--- src/rtl/vtg_register_arbiter.sv ---
// vtg_register_arbiter
//   Round-robin write arbiter sharing one vtg_register between four
//   requesters, with optional bounded bursts for a locked winner.
//
//   Ports:
//     clk    - single clock, rising edge
//     rst    - synchronous active-low reset
//     req    - [3:0] per-requester write request (level, held until ack)
//     lock   - [3:0] per-requester burst request, sampled in ACK
//     wdata  - [4*SIZE-1:0] flat data, requester i owns wdata[i*SIZE +: SIZE]
//     gnt    - [3:0] one-hot grant, high only in WRITE
//     ack    - [3:0] one-hot completion pulse, high only in ACK
//     q      - [SIZE-1:0] shared register contents
//     busy   - high whenever the arbiter is not IDLE
//
// vtg_register
//   Plain write-enabled register with synchronous active-low reset.
//
//   Ports:
//     clk, rst - clock and synchronous active-low reset
//     we       - write enable
//     datain   - [SIZE-1:0] write data
//     dataout  - [SIZE-1:0] register contents

module vtg_register #(
    parameter int              SIZE    = 8,
    parameter logic [SIZE-1:0] RST_VAL = '0
) (
    input  logic            clk,
    input  logic            rst,
    input  logic            we,
    input  logic [SIZE-1:0] datain,
    output logic [SIZE-1:0] dataout
);

    always_ff @(posedge clk) begin
        if (!rst) begin
            dataout <= RST_VAL;
        end else if (we) begin
            dataout <= datain;
        end
    end

endmodule

module vtg_register_arbiter #(
    parameter int              SIZE      = 8,
    parameter logic [SIZE-1:0] RST_VAL   = '0,
    parameter int              MAX_BURST = 4
) (
    input  logic              clk,
    input  logic              rst,
    input  logic [3:0]        req,
    input  logic [3:0]        lock,
    input  logic [4*SIZE-1:0] wdata,
    output logic [3:0]        gnt,
    output logic [3:0]        ack,
    output logic [SIZE-1:0]   q,
    output logic              busy
);

    typedef enum logic [1:0] {
        IDLE,
        WRITE,
        ACK
    } state_t;

    localparam logic [4:0] BURST_LIM = 5'(MAX_BURST);

    state_t          state;
    logic [1:0]      winner;
    logic [1:0]      ptr;
    logic [3:0]      burst_cnt;
    logic [1:0]      pick;
    logic [1:0]      idx;
    logic            found;
    logic            we;
    logic [SIZE-1:0] datain;
    logic            stay;

    function automatic logic [3:0] onehot(input logic [1:0] i);
        return 4'b0001 << i;
    endfunction

    // Round-robin search starting at ptr; first requester found wins.
    always_comb begin
        pick  = ptr;
        found = 1'b0;
        idx   = ptr;
        for (int unsigned k = 0; k < 4; k++) begin
            idx = ptr + 2'(k);
            if (!found && req[idx]) begin
                pick  = idx;
                found = 1'b1;
            end
        end
    end

    assign we     = (state == WRITE);
    assign datain = wdata[winner*SIZE +: SIZE];

    // Burst continues only while the winner still holds lock and req and
    // the next write would not exceed MAX_BURST.
    assign stay = lock[winner] && req[winner] &&
                  (({1'b0, burst_cnt} + 5'd1) < BURST_LIM);

    always_ff @(posedge clk) begin
        if (!rst) begin
            state     <= IDLE;
            winner    <= 2'd0;
            ptr       <= 2'd0;
            burst_cnt <= '0;
            gnt       <= '0;
            ack       <= '0;
            busy      <= 1'b0;
        end else begin
            case (state)
                IDLE: begin
                    if (found) begin
                        winner <= pick;
                        gnt    <= onehot(pick);
                        busy   <= 1'b1;
                        state  <= WRITE;
                    end
                end
                WRITE: begin
                    gnt   <= '0;
                    ack   <= onehot(winner);
                    state <= ACK;
                end
                ACK: begin
                    ack <= '0;
                    if (stay) begin
                        burst_cnt <= burst_cnt + 4'd1;
                        gnt       <= onehot(winner);
                        state     <= WRITE;
                    end else begin
                        burst_cnt <= '0;
                        ptr       <= winner + 2'd1;
                        busy      <= 1'b0;
                        state     <= IDLE;
                    end
                end
                default: begin
                    gnt   <= '0;
                    ack   <= '0;
                    busy  <= 1'b0;
                    state <= IDLE;
                end
            endcase
        end
    end

    vtg_register #(
        .SIZE    (SIZE),
        .RST_VAL (RST_VAL)
    ) u_reg (
        .clk     (clk),
        .rst     (rst),
        .we      (we),
        .datain  (datain),
        .dataout (q)
    );

endmodule

--- config.mk ---
export PLATFORM = asap7
export DESIGN_NAME = vtg_register_arbiter
export DESIGN_NICKNAME = d
export VERILOG_FILES = /design/src/rtl/vtg_register_arbiter.sv
export SDC_FILE = /design/constraint.sdc
export NUM_CORES = 1
export LEC_CHECK = 0
export BUFFER_PORTS_ARGS = -buffer_cell BUFx2_ASAP7_75t_R
export CORE_UTILIZATION = 51
export CORNER = WC
export CTS_CLUSTER_DIAMETER = 10
export DETAILED_ROUTE_END_ITERATION = 8
export PLACE_DENSITY = 0.78
export SLEW_MARGIN = 20
export SYNTH_ARGS = -nofsm -noshare
export SYNTH_HDL_FRONTEND = slang
export SYNTH_SLANG_ARGS = --single-unit
--- constraint.sdc ---
# times in ps, capacitances in fF
create_clock -name clk -period 550 [get_ports clk]
set_clock_uncertainty 20 [all_clocks]
set_input_delay 137.5 -clock clk [delete_from_list [all_inputs] [get_ports clk]]
set_output_delay 137.5 -clock clk [all_outputs]
set_load 1 [all_outputs]
==> results.md, run 1 <==
* Status: finished clean
* Routed Antenna Nets at 0
* Antenna diode count at 0
* Synth unique cells at 21
* HPWL after DPL at 376 um
* Routed Wire Length at around 480 um
* DRT Pass-1 Iters at 4
* Pre-CTS setup slack at 77.5 ps
* Share of layout cells above drive strength 1 at 50.4%
* CP startpoint kind: flip-flop
* Number of violations reported at the end of detailed-routing iteration 0 at 69
* Mean post-synth cell area at approximately 0.12 um2
* Die width at about 8.7 um
* Max_cap viols at 0
* Nets at 275
* Main area contributors after synthesis: DFFHQNx1, AO21x1, OA211x2
* Unrepaired setup endpoints after global routing: no
* M4 WL at around 54 um
* Die area at 75.6 um2
* Count leader, synth: AO21x1
* Hold Buf Count CTS at 0
* Worst setup path category: flip-flop to flip-flop
* Critical Path RT at roughly 590 ps
* Fin util at between 60% and 70%
* Mapped cell area at between 20 and 25 um2
* Clock transition at path regs at 71 ps
* Clk root buf: BUFx2
* Via count at approximately 1900
* Critical path arrival at around 480 ps
* H-tree Lvls at 1
* Area share of fa/ha/maj cells after synthesis at 0%
* Design area at 26.9 um2
* Cts repair resizes at 0
* # setup viols final at 0
* Vias in the first global route at around 1800
* Xor and xnor area share after synthesis at 0%
* Critical Path Fanout Max at 11
* Num ports at 59
* Hold Path Class: flip-flop to flip-flop
* Synthesized Nets at roughly 240
* DRT M2 WL at roughly 170 um
* Die Ht at 8.70 um
* Post-synth ARST share at 0%
* Worst-Skew Late Latency at 76 ps
* YS warnings at 1
* Core area at around 43 um2
* Final Worst Setup Slack at around 110 ps
* First-pass GRT wire length at 767 um
* I/O Buffers at a little under 60
* Minimum clock period at ~440 ps
* Initial core utilization at a little over half
* VDD IR max at between 1.5 and 2 mV
* Overall Global Routing Usage at around 7.8%
* CTS max path bufs at 2
* Synth area leader: DFFHQNx1
* CP endpoint kind: flip-flop
* Sequential fraction of the synthesis area at 31.9%
* Flops & latches, synth at 25
* Layout area overhead at 17.5%
* Gr ovfl total at 0
* TritonCTS clock tree: done
* Post-CTS Setup Repair Bufs at 0
* Drc violations at 0
* Worst slew pin tran at between 100 and 150 ps
* Relative slew margins at 54.6%
* Fill count at 247
* Gpl congestion at a little over 0.5
* Part of the cycle the worst path needs at 79.8%
* Row count at 24
* Pwr dens at 4620 nW/um2
* Pin count of the biggest net entering global routing at 26
* WL per Instance at 1.70 um
* Post-synthesis cell count at between 150 and 200
* Pleak at around 320 nW
* Post-synthesis simple-gate area fraction at between 10% and 20%
* Largest family of logic cells by synthesized area: compound AO/OA/AOI/OAI gates
* Compound-Gate Fraction of Synth Area at 34.1%
* Max Freq at around 2.3 GHz
* Average vias per placed instance at between 6 and 7
* Synth cell count leaders: AO21x1, DFFHQNx1, INVx1
* Setup TNS at 0 ps
* Post-synth top area share at a little under a third
* Final hold vios at 0
* Tot Pwr at ~0.00012 W
* Num CTS Buffers at 3
* Placed instance area at 26.2 um2
* Final Max Slew Viols at 0
* Dominant synthesized flop cell: DFFHQNx1
* Clock Sink Count at 25
* M3 Routed Length at about 220 um
[power breakdown]
part	switching, W	internal [W]	total, W
sequential	0.00000244	0.0000485	0.0000510
combinational	0.0000179	0.0000229	0.0000411
clock	0.0000134	0.0000187	0.0000321
total	0.0000337	0.0000901	0.000124
[flip-flops by register name, summed over array words and instances (netlist names)]
register / cells
winner: 2
state: 2
ack: 4
ptr: 2
busy: 1
gnt: 4
burst_cnt: 2
u_reg.dataout: 8
[area by class of cell]
class / count / area (um2) / area share, %
repair buffers: 61 / 4.45 / 16.6
well taps: 48 / 1.40 / 5.21
multi-input cells: 116 / 11.9 / 44.4
clock buffers: 4 / 0.656 / 2.44
flip-flops and latches: 25 / 7.29 / 27.1
inverters: 26 / 1.15 / 4.29
[routing by layer]
metal | up-vias | part of all wire, % | global-route usage (%)
M7 | - | 0 | 0
M6 | 0 | 0 | 0
M5 | 0 | 7.2 | 3.90
M4 | 39 | 11 | 2.97
M3 | 153 | 45 | 14.3
M2 | 938 | 36 | 17.1
M1 | 750 | - | -
[placed cells by master (no fill, tap or decap), types with 2 or more instances in the layout]
master    instances
NOR2x1            3
INVx1            25
NAND2x1           9
AO222x2           7
BUFx2            64
OR3x1             5
OA21x2            4
AND2x2           21
AO21x1           26
AO221x1           4
DFFHQNx1         25
OA211x2          18
AO32x1            7
AO22x1            2
AND3x1            7
[path summary, 6_finish.rpt]
path	from	endpoint	slack, ps	cells after the start
worst max-delay path	winner[1]	gnt[2]	111	5
worst min-delay path	burst_cnt[1]	burst_cnt[1]	85	2
worst max register to register	winner[1]	gnt[2]	111	5
worst min register to register	burst_cnt[1]	burst_cnt[1]	85	2
[cell families after synthesis]
family / after synthesis
DFF: 25
AOI/OAI and AO/OA: 69
and+or+nand+nor: 47
buffers and inverters: 53
[critical path, cell delays in order, from the launching register on]
cell and delay, ps:
DFFHQNx1 131, INVx2 51, OA21x2 41, AO221x1 81, NAND2x1 51, OA211x2 49
[per-stage QoR]
| step | std cells | hold slack (ps) |
|---|---|---|
| 2_1_floorplan | 194 | 78.3 |
| 3_3_place_gp | 276 | 85.6 |
| 3_5_place_dp | 276 | 86.2 |
| 4_1_cts | 280 | 85.1 |
| 5_1_grt | 280 | 87.2 |
| 6_report | 280 | 85.4 |
Power figures use the tool's default switching activity.
==> run 2: changes to the inputs <==
clock period = 430 ps   (was 550 ps; I/O delays follow)
==> run 2 against run 1 <==
Effect of this change:
- hold slack got worse by 15 ps
- maximum frequency rose by 14%
- clock-buffer cell count did not move
- sequential power rose by 27%
- critical path depth rose by 1
==> results.md, run 2 (same netlist as run 1, synthesis figures left out) <==
* Minimum clock period at 385 ps (was 439 ps)
* Biggest register: u_reg.dataout (unchanged)
* Number of violations reported at the end of detailed-routing iteration 0 at 58 (was 69)
* DRT Pass-1 Iters at 3 (was 4)
* Worst path max stage delay at 104 ps (was 131 ps)
* Max_cap viols at 0 (unchanged)
* # setup viols final at 0 (unchanged)
* Worst R2R Start: winner[0] (was winner[1])
* Critical Path Fanout Max at 6 (was 11)
* M4 WL at 45 um (was 54 um)
* Clk root buf: BUFx2 (unchanged)
* H-tree Lvls at 1 (unchanged)
* HPWL after DPL at 373 um (was 376 um)
* Internal power at 0.0000998 W (was 0.0000901 W)
* Die width at 8.70 um (unchanged)
* Gpl congestion at 0.508 (was 0.509)
* Routed Wire Length at 463 um (was 475 um)
* Vias in the first global route at 1779 (was 1756)
* Gr ovfl total at 0 (unchanged)
* Unrepaired setup endpoints after global routing: no (unchanged)
* Post-CTS Setup Repair Bufs at 0 (unchanged)
* Max Freq at 2.60 GHz (was 2.28 GHz)
* Nets at 283 (was 275)
* Initial core utilization at 53.1% (unchanged)
* Clock Sink Count at 25 (unchanged)
* TritonCTS clock tree: done (unchanged)
* Relative slew margins at 64.0% (was 54.6%)
* Seq pwr share at 45.5% (was 41.1%)
* Pwr dens at 5240 nW/um2 (was 4620 nW/um2)
* Biggest regs: u_reg.dataout (8), ack (4), gnt (4) (unchanged)
* Net Sw Frac at 29.5% (was 27.2%)
* Overall Global Routing Usage at 7.69% (was 7.80%)
* Hold Path Origin: rst (was burst_cnt[1])
* Antenna diode count at 0 (unchanged)
* Clock transition at path regs at 64 ps (was 71 ps)
* Placed Instances at 284 (was 276)
* Comb pwr share at 38.1% (was 33.1%)
* Worst-Skew Late Latency at 74 ps (was 76 ps)
* First-pass GRT wire length at 758 um (was 767 um)
* Die Ht at 8.70 um (unchanged)
* Worst-path cell chain: AND3x1 -> AO21x1 -> AO221x1 -> BUFx3 -> OR3x1 -> AND3x1 (was INVx2 -> OA21x2 -> AO221x1 -> NAND2x1 -> OA211x2)
* Worst setup path category: flip-flop to flip-flop (unchanged)
* M3 Routed Length at 197 um (was 215 um)
* Drc violations at 0 (unchanged)
* R2r setup slk at 45 ps (was 111 ps)
* CP startpoint kind: flip-flop (unchanged)
* Hold Path End: ptr[1] (was burst_cnt[1])
* Num CTS Buffers at 3 (unchanged)
* Row count at 24 (unchanged)
* Crit-path slowest cell: DFFHQNx1 (unchanged)
* Commonest non-fill, non-tap cell in the layout: BUFx2 (unchanged)
* Worst slew pin tran at 115 ps (was 145 ps)
* Worst r2r path cells at 6 (was 5)
* Cts repair resizes at 0 (unchanged)
* WL per Instance at 1.61 um (was 1.70 um)
* Pleak at 324 nW (was 323 nW)
* Via count at 1879 (was 1880)
* Setup TNS at 0 ps (unchanged)
* Clock share of power at 16.4% (was 25.9%)
* Most frequent cells in the layout: BUFx2, AO21x1, INVx1, DFFHQNx1, AND2x2 (unchanged)
* Final hold vios at 0 (unchanged)
* Routed Antenna Nets at 0 (unchanged)
* CTS max path bufs at 2 (unchanged)
* VDD IR max at 1.40 mV (was 1.60 mV)
* Fill count at 255 (was 247)
* Critical Path RT at 470 ps (was 593 ps)
* Core area at 43.0 um2 (unchanged)
* Layout area overhead at 18.5% (was 17.5%)
* Finished Layout Cells at 288 (was 280)
* Share of layout cells above drive strength 1 at 52.1% (was 50.4%)
* Final Max Slew Viols at 0 (unchanged)
* Pin count of the biggest net entering global routing at 26 (unchanged)
* Largest register FFs at 8 (unchanged)
* Num ports at 59 (unchanged)
* Average vias per placed instance at 6.52 (was 6.71)
* Die area at 75.6 um2 (unchanged)
* Hold Buf Count CTS at 0 (unchanged)
* I/O Buffers at 58 (unchanged)
* Status: finished clean (unchanged)
* CP endpoint kind: flip-flop (unchanged)
* Hold depth at 2 (unchanged)
* Critical path arrival at 425 ps (was 482 ps)
* Sw Pwr at 0.0000419 W (was 0.0000337 W)
* Reg2reg end: ptr[1] (was gnt[2])
* Part of the cycle the worst path needs at 89.5% (was 79.8%)
* Most used cell, CP: AND3x1
* Hold Path Class: input pin to flip-flop (was flip-flop to flip-flop)
* DRT M2 WL at 181 um (was 171 um)
run 2: area by class of cell:
class / instances / area, um2 / area share, %
Clock buffer: 4 / 0.292 / 1.08
Sequential cell: 25 / 7.29 / 26.9
Tap cell: 48 / 1.40 / 5.17
Inverter: 26 / 1.15 / 4.25
Multi-Input combinational cell: 116 / 11.9 / 44.0
Timing Repair Buffer: 69 / 5.04 / 18.6
run 2: metal layers:
| layer | GRT usage (%) | vias up | share of wire (%) |
|---|---|---|---|
| M4 | 2.70 | 41 | 9.7 |
| M1 | - | 766 | - |
| M7 | 0 | - | 0 |
| M2 | 17.4 | 943 | 39 |
| M5 | 4.64 | 0 | 8.4 |
| M3 | 13.2 | 129 | 43 |
| M6 | 0 | 0 | 0 |
run 2: critical path, delay by kind of cell (launching register included):
| kind | cells | cell delay [ps] |
|---|---|---|
| AO/OA/AOI/OAI | 2 | 94 |
| AND/OR/NAND/NOR | 3 | 105 |
| buffers and inverters | 1 | 47 |
| flip-flops | 1 | 104 |
run 2: how the worst max path moves through the flow:
stage | from | to | slack (ps) | cells past startpoint
floorplan | winner[0] | gnt[0] | 32 | 7
global placement | req[1] | ptr[0] | 9 | 7
detailed placement | req[1] | ptr[0] | 5 | 7
CTS | winner[0] | ptr[1] | 45 | 6
global route | winner[0] | ptr[1] | 33 | 6
finish | winner[0] | ptr[1] | 45 | 6
run 2: power by group through the flow:
stage               registers (W)  clock network [W]  logic [W]
floorplan               0.0000668                  0  0.0000468
global placement        0.0000669                  0  0.0000540
detailed placement      0.0000669                  0  0.0000540
CTS                     0.0000646          0.0000236  0.0000542
global route            0.0000650          0.0000252  0.0000571
finish                  0.0000646          0.0000233  0.0000541
run 2: stage by stage:
step | power (W) | hold WS [ps] | setup WS [ps] | utilization (%) | area [um2]
5_1_grt | 0.000147 | 73.5 | 33.0 | 62.9 | 27.1
4_1_cts | 0.000142 | 72.1 | 45.3 | 62.9 | 27.1
6_report | 0.000142 | 70.2 | 45.3 | 62.9 | 27.1
3_5_place_dp | 0.000121 | 81.9 | 4.91 | 62.3 | 26.8
3_3_place_gp | 0.000121 | 82.3 | 9.21 | 62.3 | 26.8
2_1_floorplan | 0.000114 | 78.3 | 31.6 | - | 22.9
